<file path="config.mk">
export PLATFORM = asap7
export DESIGN_NAME = host_cmd_master
export DESIGN_NICKNAME = d
export VERILOG_FILES = /design/src/rtl/host_cmd_master.sv
export SDC_FILE = /design/constraint.sdc
export NUM_CORES = 1
export LEC_CHECK = 0
export ABC_AREA = 1
export BUFFER_PORTS_ARGS = -buffer_cell BUFx4_ASAP7_75t_R
export CORE_ASPECT_RATIO = 1.75
export CORE_MARGIN = 1
export CORE_UTILIZATION = 30
export CORNER = TC
export CTS_CLUSTER_SIZE = 10
export DETAILED_ROUTE_END_ITERATION = 6
export HOLD_SLACK_MARGIN = 8.0
export PLACE_DENSITY = 0.48
export SETUP_SLACK_MARGIN = 50.0
export SLEW_MARGIN = 20
export SYNTH_ARGS = -nofsm -noshare
export SYNTH_HDL_FRONTEND = slang
export SYNTH_SLANG_ARGS = --single-unit
</file>
<file path="constraint.sdc">
# times in ps, capacitances in fF
create_clock -name CLK -period 270 [get_ports CLK]
set_input_delay 27 -clock CLK [delete_from_list [all_inputs] [get_ports CLK]]
set_output_delay 27 -clock CLK [all_outputs]
set_load 1 [all_outputs]
</file>
<file path="src/rtl/host_cmd_master.sv">
// host_cmd_master: frames host commands onto a UART byte link and collects replies.
// Optional response timeout enabled by defining HOST_CMD_TIMEOUT_EN.
`timescale 1ns/1ps
module host_cmd_master #(
  parameter int TIMEOUT_CYC = 4096
) (
  input  logic        CLK,
  input  logic        RST,
  input  logic        CMD_VLD,
  input  logic [1:0]  CMD_TYPE,
  input  logic [3:0]  CMD_ADDR,
  input  logic [7:0]  CMD_DATA,
  input  logic [7:0]  CMD_OPB,
  input  logic [3:0]  CMD_FUN,
  output logic        CMD_RDY,
  output logic [7:0]  TX_P_Data,
  output logic        TX_D_VLD,
  input  logic        Busy,
  input  logic [7:0]  RX_P_Data,
  input  logic        RX_D_VLD,
  output logic [15:0] RSP_DATA,
  output logic        RSP_VLD,
  output logic        RSP_TIMEOUT
);

  typedef enum logic [2:0] {
    IDLE, SEND, WAIT_BH, WAIT_BL, RSP_WAIT
  } state_t;

  typedef struct packed {
    logic [1:0] typ;
    logic [3:0] addr;
    logic [7:0] data;
    logic [7:0] opb;
    logic [3:0] fun;
  } cmd_t;

  state_t      state_q, state_d;
  cmd_t        cmd_q;
  logic [2:0]  idx_q, idx_d;
  logic        rcnt_q, rcnt_d;
  logic [7:0]  lo_q, lo_d;
  logic [15:0] rsp_q, rsp_d;
  logic        load;
  logic        tx_vld;
  logic        rsp_vld;
  logic [7:0]  tx_byte;
  logic [7:0]  frame_byte;
  logic [2:0]  last_idx;

`ifdef HOST_CMD_TIMEOUT_EN
  localparam logic [15:0] TMO_LAST = 16'(TIMEOUT_CYC - 1);
  logic [15:0] tmo_q, tmo_d;
  logic        rsp_tmo;
`endif

  // frame byte at the current index and index of the final byte
  always_comb begin
    frame_byte = 8'h00;
    last_idx   = 3'd1;
    unique case (cmd_q.typ)
      2'b00: begin
        last_idx = 3'd2;
        case (idx_q)
          3'd0:    frame_byte = 8'hAA;
          3'd1:    frame_byte = {4'h0, cmd_q.addr};
          default: frame_byte = cmd_q.data;
        endcase
      end
      2'b01: begin
        case (idx_q)
          3'd0:    frame_byte = 8'hBB;
          default: frame_byte = {4'h0, cmd_q.addr};
        endcase
      end
      2'b10: begin
        last_idx = 3'd3;
        case (idx_q)
          3'd0:    frame_byte = 8'hCC;
          3'd1:    frame_byte = cmd_q.data;
          3'd2:    frame_byte = cmd_q.opb;
          default: frame_byte = {4'h0, cmd_q.fun};
        endcase
      end
      default: begin
        case (idx_q)
          3'd0:    frame_byte = 8'hDD;
          default: frame_byte = {4'h0, cmd_q.fun};
        endcase
      end
    endcase
  end

  // next-state, strobes and response assembly
  always_comb begin
    state_d = state_q;
    idx_d   = idx_q;
    rcnt_d  = rcnt_q;
    lo_d    = lo_q;
    rsp_d   = rsp_q;
    load    = 1'b0;
    tx_vld  = 1'b0;
    tx_byte = 8'h00;
    rsp_vld = 1'b0;
`ifdef HOST_CMD_TIMEOUT_EN
    rsp_tmo = 1'b0;
`endif
    unique case (state_q)
      IDLE: begin
        if (CMD_VLD) begin
          load    = 1'b1;
          idx_d   = 3'd0;
          state_d = SEND;
        end
      end
      SEND: begin
        tx_byte = frame_byte;
        if (!Busy) begin
          tx_vld  = 1'b1;
          state_d = WAIT_BH;
        end
      end
      WAIT_BH: begin
        if (Busy) state_d = WAIT_BL;
      end
      WAIT_BL: begin
        if (!Busy) begin
          if (idx_q != last_idx) begin
            idx_d   = idx_q + 3'd1;
            state_d = SEND;
          end else if (cmd_q.typ == 2'b00) begin
            rsp_vld = 1'b1;
            rsp_d   = 16'h0000;
            state_d = IDLE;
          end else begin
            rcnt_d  = 1'b0;
            state_d = RSP_WAIT;
          end
        end
      end
      RSP_WAIT: begin
        if (RX_D_VLD) begin
          if (cmd_q.typ == 2'b01) begin
            rsp_vld = 1'b1;
            rsp_d   = {8'h00, RX_P_Data};
            state_d = IDLE;
          end else if (!rcnt_q) begin
            lo_d   = RX_P_Data;
            rcnt_d = 1'b1;
          end else begin
            rsp_vld = 1'b1;
            rsp_d   = {RX_P_Data, lo_q};
            state_d = IDLE;
          end
        end
`ifdef HOST_CMD_TIMEOUT_EN
        else if (tmo_q == TMO_LAST) begin
          rsp_tmo = 1'b1;
          state_d = IDLE;
        end
`endif
      end
      default: state_d = IDLE;
    endcase
  end

  // state, latched command and response registers
  always_ff @(posedge CLK or negedge RST) begin
    if (!RST) begin
      state_q <= IDLE;
      cmd_q   <= '0;
      idx_q   <= 3'd0;
      rcnt_q  <= 1'b0;
      lo_q    <= 8'h00;
      rsp_q   <= 16'h0000;
    end else begin
      state_q <= state_d;
      if (load) begin
        cmd_q <= {CMD_TYPE, CMD_ADDR, CMD_DATA, CMD_OPB, CMD_FUN};
      end
      idx_q  <= idx_d;
      rcnt_q <= rcnt_d;
      lo_q   <= lo_d;
      rsp_q  <= rsp_d;
    end
  end

`ifdef HOST_CMD_TIMEOUT_EN
  // idle-cycle counter, restarted on entry and on every reply byte
  always_comb begin
    tmo_d = tmo_q;
    if (state_q != RSP_WAIT) tmo_d = 16'h0000;
    else if (RX_D_VLD)       tmo_d = 16'h0000;
    else                     tmo_d = tmo_q + 16'h0001;
  end

  // timeout counter register
  always_ff @(posedge CLK or negedge RST) begin
    if (!RST) tmo_q <= 16'h0000;
    else      tmo_q <= tmo_d;
  end

  assign RSP_TIMEOUT = rsp_tmo;
`else
  assign RSP_TIMEOUT = 1'b0;
`endif

  assign CMD_RDY   = (state_q == IDLE);
  assign TX_D_VLD  = tx_vld;
  assign TX_P_Data = tx_byte;
  assign RSP_VLD   = rsp_vld;
  assign RSP_DATA  = rsp_vld ? rsp_d : rsp_q;

endmodule

</file>
==> results of run 1 <==
## where the power goes
| part | internal (W) | switching (W) |
|---|---|---|
| registers | 0.000364 | 0.0000795 |
| clock network | 0.0000965 | 0.000107 |
| logic | 0.000620 | 0.000515 |
| total | 0.00108 | 0.000701 |
## kinds of logic after synthesis
group / after synthesis
DFF: 57
xor gates and xnor gates: 3
buffers and inverters: 50
AOI/OAI and AO/OA: 123
and+or+nand+nor: 140
other: 2
## layout make-up
class / count / area (sq um) / share of cell area, %
Tap cell: 126 / 3.674 / 4.376
Clock buffer: 11 / 1.298 / 1.545
Timing Repair Buffer: 234 / 23.62 / 28.13
Tie cell: 58 / 2.537 / 3.021
Sequential cell: 57 / 21.61 / 25.73
Inverter: 33 / 1.852 / 2.205
Clock inverter: 5 / 0.6415 / 0.7640
Multi-Input combinational cell: 267 / 28.62 / 34.09
Timing Repair inverter: 2 / 0.1166 / 0.1389
## state kept, by name, summed over array words and instances (netlist names)
register  flops
cmd_q        26
idx_q         3
lo_q          8
rcnt_q        1
rsp_q        16
state_q       3
## critical path: cells and delay by family, from the launching register on
kind / cells / cell delay, ps
simple gates: 2 / 39
flops: 1 / 71
compound gates: 2 / 42
buf+inv: 5 / 105
## cell usage after synthesis
master and number:
INVx2 4, NOR2x2 3, OAI21x1 36, NAND2x2 4
BUFx3 1, BUFx4f 1, AND2x2 9, AOI22x1 1
AOI21x1 15, OR2x2 1, INVx3 1, NOR2x1 23
OAI22x1 2, XNOR2x2 1, BUFx6f 2, OA21x2 37
NAND3x1 2, DFFASRHQNx1 57, INVx1 28, BUFx2 13
TIEHIx1 1, AO21x1 31, AO22x1 1, XOR2x2 2
OR3x1 13, TIELOx1 1, NAND2x1 66, AND3x1 17
NOR3x1 2
## per-stage QoR
step | area, sq um | power, W | util (%) | setup TNS (ps)
5_1_grt | 83.97 | 0.001846 | 50.23 | -2433
6_report | 83.97 | 0.001782 | 50.23 | -1890
3_3_place_gp | 67.91 | 0.001281 | 40.62 | -156.2
3_5_place_dp | 67.91 | 0.001282 | 40.62 | -192.8
4_1_cts | 79.74 | 0.001676 | 47.70 | -1918
2_1_floorplan | 54.21 | 0.001004 | - | -448.6
## routing by layer
metal	vias to the layer above	wire length, um
M1	1754	-
M7	-	0
M3	150	885
M4	43	67
M5	0	43
M6	0	0
M2	2507	459
## what timing repair did
item | in CTS | in global routing
cloned | 10 | 2
hold buffers | 54 | 2
endpoints found under the hold margin | 96 | 2
setup buffers | 33 | 19
gates resized for setup | 80 | 43
pin swaps | 53 | 41
setup endpoints to repair | 84 | 84
## worst max-delay path by stage
stage	from	endpoint	slack (ps)	cells after the start
2_1_floorplan	state_q[1]	rsp_q[10]	-21	7
3_3_place_gp	state_q[0]	RSP_DATA[15]	-17	9
3_5_place_dp	state_q[0]	RSP_DATA[15]	-22	9
4_1_cts	state_q[0]	RSP_DATA[13]	-80	9
5_1_grt	state_q[0]	RSP_DATA[14]	-90	9
6_report	state_q[0]	RSP_DATA[9]	-79	9
==> metrics.yaml, run 1 <==
timing:
  rsz0062_at_grt: "true"
  hold_violations: 0
  finalCritPeriodShare_pct: 129.1
  finalSetupViolations: 41
  worst_slack_ps: -78.59
  maxSlewViolCount: 0
  worst_slew_pin_slew_ps: 127.4
  timing.hold.ws_ps: 9.768
  final.setup_skew_ps: 4.113
  max_freq_mhz: 2869
  relSlewSlack_pct: 60.19
  finalCriticalPeriod_ps: 348.6
final_layout:
  layout-drive-gt1-share_pct: 53.22
  nets: 701
  area_growth_pct: 64.31
  stdcell_count: 793
  final_common_cell: "BUFx3"
  layout_common_cells: "BUFx3, DFFASRHQNx1, TIEHIx1"
  fill_cells: 916
  diodes: 0
cts:
  root_buffer: "BUFx4"
  cts_made_buffers: 9
  cts_tree: "built"
  clock_sinks: 57
  path_clk_slew_ps: 23
  cts_max_level: 3
  worstSkewPairLatency_ps: 63
  ctsLongestPathBuffers: 2
die:
  num_io_pins: 67
  die_y_um: 19.27
  dieArea_sq_um: 228.6
  core_sq_um: 167.2
  die_w_um: 11.87
  start_util_pct: 30.57
  num_rows: 63
global_route:
  grt_pass1_vias: 4388
  overflow: 0
  grt_util_m4_pct: 2.024
  busiest_layer: "M3"
  grt_usage_pct: 8.023
  use_m2_pct: 14.25
  grt_max_degree: 31
  grt_first_pass_wirelength_mm: 2.230
  use_m3_pct: 19.48
yosys:
  synth_compound_area_share_pct: 25.45
  ys_seq_area_share_pct: 42.28
  ys_ff_latch: 57
  netlist_top_cells_area: "DFFASRHQNx1, NAND2x1, OAI21x1"
  synth_top_cell_area_share_pct: 42.28
  syn_area_sq_um: 51.10
  ys.warnings.count: 1
  synth_xor_xnor_area_share_pct: 0.9415
  yosys.cell_types.count: 29
  synth_comb_area_leader: "compound AO/OA/AOI/OAI gates"
  synthSimpleGateAreaFrac_pct: 25.34
  synth-adder-area-share_pct: 0
  synth_cells: 375
  avgSynthCellArea_sq_um: 0.1363
  yosysTopAreaCell: "DFFASRHQNx1"
setup_path:
  cp-end-kind: "primary output"
  r2r_end: "rsp_q[0]"
  crit_arrival_ps: 322
  critPathMaxFanout: 8
  setup.worst_path.class: "flop to primary output"
  r2r.worst_path.cells: 11
  reg2reg_slack_ps: -24
  cp_cell_sequence: "BUFx3, BUFx6f, INVx4, NAND2x2, OR3x1, OAI21x1, BUFx6f, OAI21x1, BUFx4f"
  critPathSlowestCell: "DFFASRHQNx1"
  worstPathRequired_ps: 243
  critPathLaunchType: "flop"
  r2r_start: "state_q[0]"
  cp_slowest_stage_delay_ps: 71
placement:
  gp_congestion: 0.5418
  dp_cells: 657
  dpl_worst_slack_ps: -22.29
  dpl.hpwl_um: 952.9
  port_buffers: 65
worst_hold_path:
  holdPathStages: 4
  hold_path_class: "primary input to flop"
  holdPathEnd: "rsp_q[14]"
  holdCritStartpoint: "RX_P_Data[6]"
route:
  wl_per_cell_um: 1.835
  drt_iter0_markers: 55
  via_count: 4454
  postRouteAntennaNets: 0
  first_pass_iters: 3
  drc: 0
  drt_wl_total_mm: 1.455
  vias_per_cell: 5.617
power_and_ir_drop:
  p_leak_nw: 77.98
  ir_worst_vdd_mv: 5.306
  powerDensity_nw_per_um2: 21230
job:
  cap_violations: 0
status:
  violations: "setup timing"
  status: "complete, but fails checks"
Power figures use the tool's default switching activity.
==> run 2, diff against run 1 <==
- RECOVER_POWER: default -> 100
==> run 2 against run 1 <==
Against the previous run: count of clock-buffer cells in the layout unchanged; clock skew about the same; critical endpoint unchanged; fmax unchanged; largest power group unchanged; the flow still finishes with violations (setup timing); sequential power about the same; combinational power about the same; largest cell class unchanged; sequential share of layout area about the same.
==> metrics.yaml, run 2 (same netlist as run 1, synthesis figures left out) <==
status:
  status: "complete, but fails checks"  # unchanged
  violations: "setup timing"  # unchanged
final_layout:
  layout-drive-gt1-share_pct: 53.22  # unchanged
  final_common_cell: "BUFx3"  # unchanged
  final_area_sq_um: 83.85  # was 83.97 sq um
  largest-register: "cmd_q"  # unchanged
  layout_common_cells: "BUFx3, BUFx2, DFFASRHQNx1, TIEHIx1, BUFx4"  # was BUFx3, DFFASRHQNx1, TIEHIx1
  diodes: 0  # unchanged
  largest_register_ffs: 26  # unchanged
  biggestRegsByFlops: "cmd_q x26, rsp_q x16, lo_q x8"  # unchanged
  nets: 701  # unchanged
  area_growth_pct: 64.08  # was 64.31%
route:
  postRouteAntennaNets: 0  # unchanged
  vias_per_cell: 5.622  # was 5.617
  wl_per_cell_um: 1.835  # unchanged
  first_pass_iters: 3  # unchanged
  drt_iter0_markers: 55  # unchanged
  drc: 0  # unchanged
  via_count: 4458  # was 4454
  drt_wl_total_mm: 1.455  # unchanged
setup_path:
  cp_cell_sequence: "BUFx3, BUFx6f, INVx4, NAND2x2, OR3x1, OAI21x1, BUFx6f, OAI21x1, BUFx4f"  # unchanged
  cp_slowest_stage_delay_ps: 71  # about the same
  crit_arrival_ps: 322  # about the same
  r2r.worst_path.cells: 11  # unchanged
  setup.worst_path.class: "flop to primary output"  # unchanged
  critPathMaxFanout: 8  # unchanged
  worstPathRequired_ps: 243  # about the same
  critPathSlowestCell: "DFFASRHQNx1"  # unchanged
  cp-end-kind: "primary output"  # unchanged
  critPathLaunchType: "flop"  # unchanged
power_and_ir_drop:
  p_leak_nw: 77.64  # was 77.98 nW
  ir_worst_vdd_mv: 5.306  # about the same
  p_sw_w: 0.0007011  # was 0.0007012 W
  comb_power_share_pct: 63.7  # about the same
  clkPwrFrac_pct: 11.4  # about the same
  internal_power_w: 0.001080  # was 0.001081 W
  powerDensity_nw_per_um2: 21240  # was 21230 nW/um^2
  pwr-share-seq_pct: 24.9  # about the same
  swShare_pct: 39.37  # was 39.34%
die:
  dieArea_sq_um: 228.6  # unchanged
  start_util_pct: 30.57  # unchanged
  num_io_pins: 67  # unchanged
  core_sq_um: 167.2  # unchanged
  die_w_um: 11.87  # unchanged
  num_rows: 63  # unchanged
  die_y_um: 19.27  # unchanged
cts:
  clock_sinks: 57  # unchanged
  path_clk_slew_ps: 23  # about the same
  cts_tree: "built"  # unchanged
  cts_made_buffers: 9  # unchanged
  ctsLongestPathBuffers: 2  # unchanged
  worstSkewPairLatency_ps: 63  # about the same
  root_buffer: "BUFx4"  # unchanged
  cts_max_level: 3  # unchanged
timing:
  hold_violations: 0  # unchanged
  relSlewSlack_pct: 47.73  # was 60.19%
  max_freq_mhz: 2869  # unchanged
  maxSlewViolCount: 0  # unchanged
  finalCriticalPeriod_ps: 348.6  # about the same
  worst_slew_pin_slew_ps: 167.3  # was 127.4 ps
  finalCritPeriodShare_pct: 129.1  # about the same
  finalSetupViolations: 42  # was 41
  worst_slack_ps: -78.59  # about the same
  rsz0062_at_grt: "true"  # unchanged
  final.setup_skew_ps: 4.113  # about the same
  fin_tns_setup_ps: -1895  # was -1890 ps
placement:
  gp_congestion: 0.5418  # unchanged
  dpl.hpwl_um: 952.9  # unchanged
  port_buffers: 65  # unchanged
  placed_area_sq_um: 67.91  # unchanged
global_route:
  grt_usage_pct: 8.023  # unchanged
  grt_first_pass_wirelength_mm: 2.230  # unchanged
  grt_pass1_vias: 4388  # unchanged
  overflow: 0  # unchanged
  grt_max_degree: 31  # unchanged
worst_hold_path:
  holdPathStages: 4  # unchanged
  hold_path_class: "primary input to flop"  # unchanged
job:
  cap_violations: 0  # unchanged
==> run 2: cell types whose count changed in the layout (fill, tap and decap cells not counted) <==
cell and change:
BUFx4 -1, BUFx6f -1, BUFx2 +3, BUFx3 -1
==> run 2: what timing repair did <==
action | 4_1_cts | 5_1_grt
hold buffers | 54 | 2
setup endpoints to repair | 84 | 84
endpoints found under the hold margin | 96 | 2
pin swaps | 53 | 41
gates cloned | 10 | 2
gates resized for setup | 80 | 43
setup buffers | 33 | 19
==> run 2: path summary, 6_finish.rpt <==
kind	slack, ps	to	from
worst max-delay path	-79	RSP_DATA[9]	state_q[0]
max in group asynchronous	124	cmd_q[9]	RST
worst min-delay path	10	rsp_q[14]	RX_P_Data[6]
worst min register to register	55	rsp_q[3]	rsp_q[3]
min in group asynchronous	26	lo_q[1]	RST
worst max register to register	-24	rsp_q[0]	state_q[0]
==> run 2: cell type report <==
type	instances	area, sq um
Sequential cell	57	21.61
Multi-Input combinational cell	267	28.62
Timing Repair inverter	2	0.1166
Clock inverter	5	0.6415
Fill cell	917	83.32
Tie cell	58	2.537
Timing Repair Buffer	234	23.50
Tap cell	126	3.674
Clock buffer	11	1.298
Inverter	33	1.852
==> run 2: critical path, delay by kind of cell, from the launching register on <==
kind | cells | cell delay [ps]
buf+inv | 5 | 105
flops | 1 | 71
compound gates | 2 | 42
simple gates | 2 | 39
==> run 2: power groups by stage <==
stage | Sequential (W) | Combinational, W | Clock [W]
5_1_grt | 0.000448 | 0.00118 | 0.000214
2_1_floorplan | 0.000427 | 0.000577 | 0
3_5_place_dp | 0.000442 | 0.000840 | 0
4_1_cts | 0.000433 | 0.00104 | 0.000207
6_report | 0.000443 | 0.00113 | 0.000203
3_3_place_gp | 0.000441 | 0.000839 | 0
==> run 2: stage by stage <==
stage	worst slack, ps	utilization (%)	total power (W)	std cells	hold WS [ps]
2_1_floorplan	-20.81	-	0.001004	431	5.837
3_3_place_gp	-17.46	40.62	0.001281	657	54.37
3_5_place_dp	-22.29	40.62	0.001282	657	54.25
4_1_cts	-79.88	47.70	0.001676	770	9.029
5_1_grt	-90.45	50.16	0.001844	793	8.014
6_report	-78.59	50.16	0.001781	793	9.769
==> run 2: metal layers <==
layer / track usage, % / wire (um) / vias to the layer above
M1: - / - / 1754
M2: 14.25 / 459 / 2513
M3: 19.48 / 885 / 148
M4: 2.024 / 67 / 43
M5: 2.616 / 43 / 0
M6: 0 / 0 / 0
M7: 0 / 0 / -
==> run 3, diff against run 2 <==
- CORE_UTILIZATION: 30 -> 57
- PLACE_DENSITY: 0.48 -> 0.79
- clock period: 270 -> 380 ps (I/O delays scaled with it)
==> run 3 against run 2 <==
Against the previous run: the flow now finishes without violations; total power is 38% lower; critical endpoint is now RSP_DATA[8]; register-to-register slack better by 89 ps; hold slack better by 1.0 ps.
==> metrics.yaml, run 3 (same netlist as run 1, synthesis figures left out) <==
status:
  status: "finished, final reports clean"  # was complete, but fails checks
route:
  drt_iter0_markers: 62  # was 55
  wl_per_cell_um: 1.812  # was 1.835 um
  drt_wl_total_mm: 1.207  # was 1.455 mm
  drc: 0  # unchanged
  wl_m3_um: 676  # was 885 um
  postRouteAntennaNets: 0  # unchanged
  wl_m4_um: 112  # was 67 um
  via_count: 4097  # was 4458
  first_pass_iters: 4  # was 3
  vias_per_cell: 6.152  # was 5.622
  wl_m2_um: 363  # was 459 um
die:
  die_w_um: 9.157  # was 11.87 um
  start_util_pct: 57.72  # was 30.57%
  num_io_pins: 67  # unchanged
  core_sq_um: 88.53  # was 167.2 sq um
  dieArea_sq_um: 133.0  # was 228.6 sq um
  die_y_um: 14.53  # was 19.27 um
  num_rows: 46  # was 63
final_layout:
  layout_common_cells: "NAND2x1, DFFASRHQNx1, TIEHIx1"  # was BUFx3, BUFx2, DFFASRHQNx1, TIEHIx1, BUFx4
  area_growth_pct: 40.68  # was 64.08%
  largest_register_ffs: 26  # unchanged
  diodes: 0  # unchanged
  layout-drive-gt1-share_pct: 41.46  # was 53.22%
  biggestRegsByFlops: "cmd_q x26, rsp_q x16, lo_q x8"  # unchanged
  seqCellArea_sq_um: 21.61  # unchanged
  multi_input_area_sq_um: 27.13  # was 28.62 sq um
  fill_cells: 437  # was 917
  final_common_cell: "NAND2x1"  # was BUFx3
  nets: 608  # was 701
  largest-register: "cmd_q"  # unchanged
cts:
  cts_tree: "built"  # unchanged
  worstSkewPairLatency_ps: 61  # was 63 ps
  cts_max_level: 3  # unchanged
  ctsLongestPathBuffers: 2  # unchanged
  cts_made_buffers: 9  # unchanged
  clock_sinks: 57  # unchanged
  root_buffer: "BUFx4"  # unchanged
  path_clk_slew_ps: 20  # was 23 ps
timing:
  worst_slew_pin_slew_ps: 257.0  # was 167.3 ps
  rsz0062_at_grt: "true"  # unchanged
  timing.hold.ws_ps: 10.79  # was 9.769 ps
  final.setup_skew_ps: 3.380  # was 4.113 ps
  finalCriticalPeriod_ps: 365.5
  hold_violations: 0  # unchanged
  finalSetupViolations: 0  # was 42
  fin_tns_setup_ps: 0  # was -1895 ps
  worst_slack_ps: 14.52  # was -78.59 ps
  finalCritPeriodShare_pct: 96.18
  max_freq_mhz: 2736
  maxSlewViolCount: 0  # unchanged
  relSlewSlack_pct: 19.68  # was 47.73%
setup_path:
  cp_cell_sequence: "BUFx3, NOR2x2, NAND2x2, OR3x1, OAI21x1, BUFx2, OAI21x1, BUFx4f"  # was BUFx3, BUFx6f, INVx4, NAND2x2, OR3x1, OAI21x1, BUFx6f, OAI21x1, BUFx4f
  r2r_end: "state_q[2]"  # was rsp_q[0]
  crit_cells: 8  # was 9
  critPathLaunchType: "flop"  # unchanged
  r2r.worst_path.cells: 12  # was 11
  setup.worst_path.class: "flop to primary output"  # unchanged
  path_delay_family: "buffers and inverters"  # unchanged
  cp-end-kind: "primary output"  # unchanged
  path_common_cell: "OAI21x1"
  crit_arrival_ps: 327  # was 322 ps
  critPathMaxFanout: 4  # was 8
  cp_slowest_stage_delay_ps: 72  # was 71 ps
  crit_buf_inv: 3  # was 5
  worstPathRequired_ps: 342  # was 243 ps
  reg2reg_slack_ps: 65  # was -24 ps
  r2r_start: "state_q[1]"  # was state_q[0]
  critPathSlowestCell: "DFFASRHQNx1"  # unchanged
global_route:
  overflow: 0  # unchanged
  grt_usage_pct: 11.65  # was 8.023%
  grt_pass1_vias: 4118  # was 4388
  grt_max_degree: 58  # was 31
  grt_first_pass_wirelength_mm: 1.971  # was 2.230 mm
worst_hold_path:
  holdPathEnd: "lo_q[0]"  # was rsp_q[14]
  holdPathStages: 2  # was 4
  holdCritStartpoint: "RX_P_Data[0]"  # was RX_P_Data[6]
  hold_path_class: "primary input to flop"  # unchanged
job:
  cap_violations: 0  # unchanged
power_and_ir_drop:
  powerDensity_nw_per_um2: 15280  # was 21240 nW/um^2
  p_leak_nw: 60.60  # was 77.64 nW
  ir_worst_vdd_mv: 3.708  # was 5.306 mV
placement:
  port_buffers: 65  # unchanged
  dpl.hpwl_um: 820.3  # was 952.9 um
  dpl_worst_slack_ps: 43.07  # was -22.29 ps
  gp_congestion: 0.5596  # was 0.5418
run 3: worst max-delay path by stage:
stage	startpoint	endpoint	slack [ps]
2_1_floorplan	state_q[1]	RSP_DATA[10]	78
3_3_place_gp	idx_q[1]	TX_P_Data[5]	50
3_5_place_dp	state_q[1]	RSP_DATA[14]	43
4_1_cts	state_q[0]	RSP_DATA[14]	19
5_1_grt	state_q[1]	RSP_DATA[8]	3
6_report	state_q[1]	RSP_DATA[8]	15
run 3: timing repair:
action                     CTS  global route
hold endpoints to repair    78             2
gates resized for setup     60             4
pin swaps                   31            20
hold buffers                21             2
setup endpoints to repair   25            26
setup buffers               42             5
gates cloned                 2             0
run 3: through the flow:
step           utilization (%)  instance area (sq um)  power [W]  cells
5_1_grt                  81.21                  71.89   0.001136    666
3_3_place_gp             70.08                  62.04  0.0008089    578
2_1_floorplan                -                  53.55  0.0007007    431
4_1_cts                  80.63                  71.38   0.001080    659
3_5_place_dp             70.08                  62.04  0.0008139    578
6_report                 81.21                  71.89   0.001098    666
run 3: layer usage:
| metal | GRT usage (%) | part of all wire (%) | vias to the layer above |
|---|---|---|---|
| M1 | - | - | 1567 |
| M5 | 4.588 | 4.5 | 0 |
| M2 | 22.00 | 30 | 2194 |
| M3 | 26.86 | 56 | 277 |
| M6 | 0 | 0 | 0 |
| M7 | 0 | 0 | - |
| M4 | 2.773 | 9.3 | 59 |
run 3: area by class of cell:
cell class | instances | area share (%)
timing repair buffer | 144 | 19.71
multi-input combinational | 266 | 37.74
tie | 58 | 3.529
clock buffer | 14 | 2.616
tap | 92 | 3.731
inverter | 33 | 2.373
sequential | 57 | 30.05
clock inverter | 2 | 0.2434
run 3: power by group:
group | total, W | internal [W] | switching, W
combinational | 0.000627 | 0.000313 | 0.000313
clock | 0.000164 | 0.0000951 | 0.0000685
sequential | 0.000308 | 0.000259 | 0.0000491
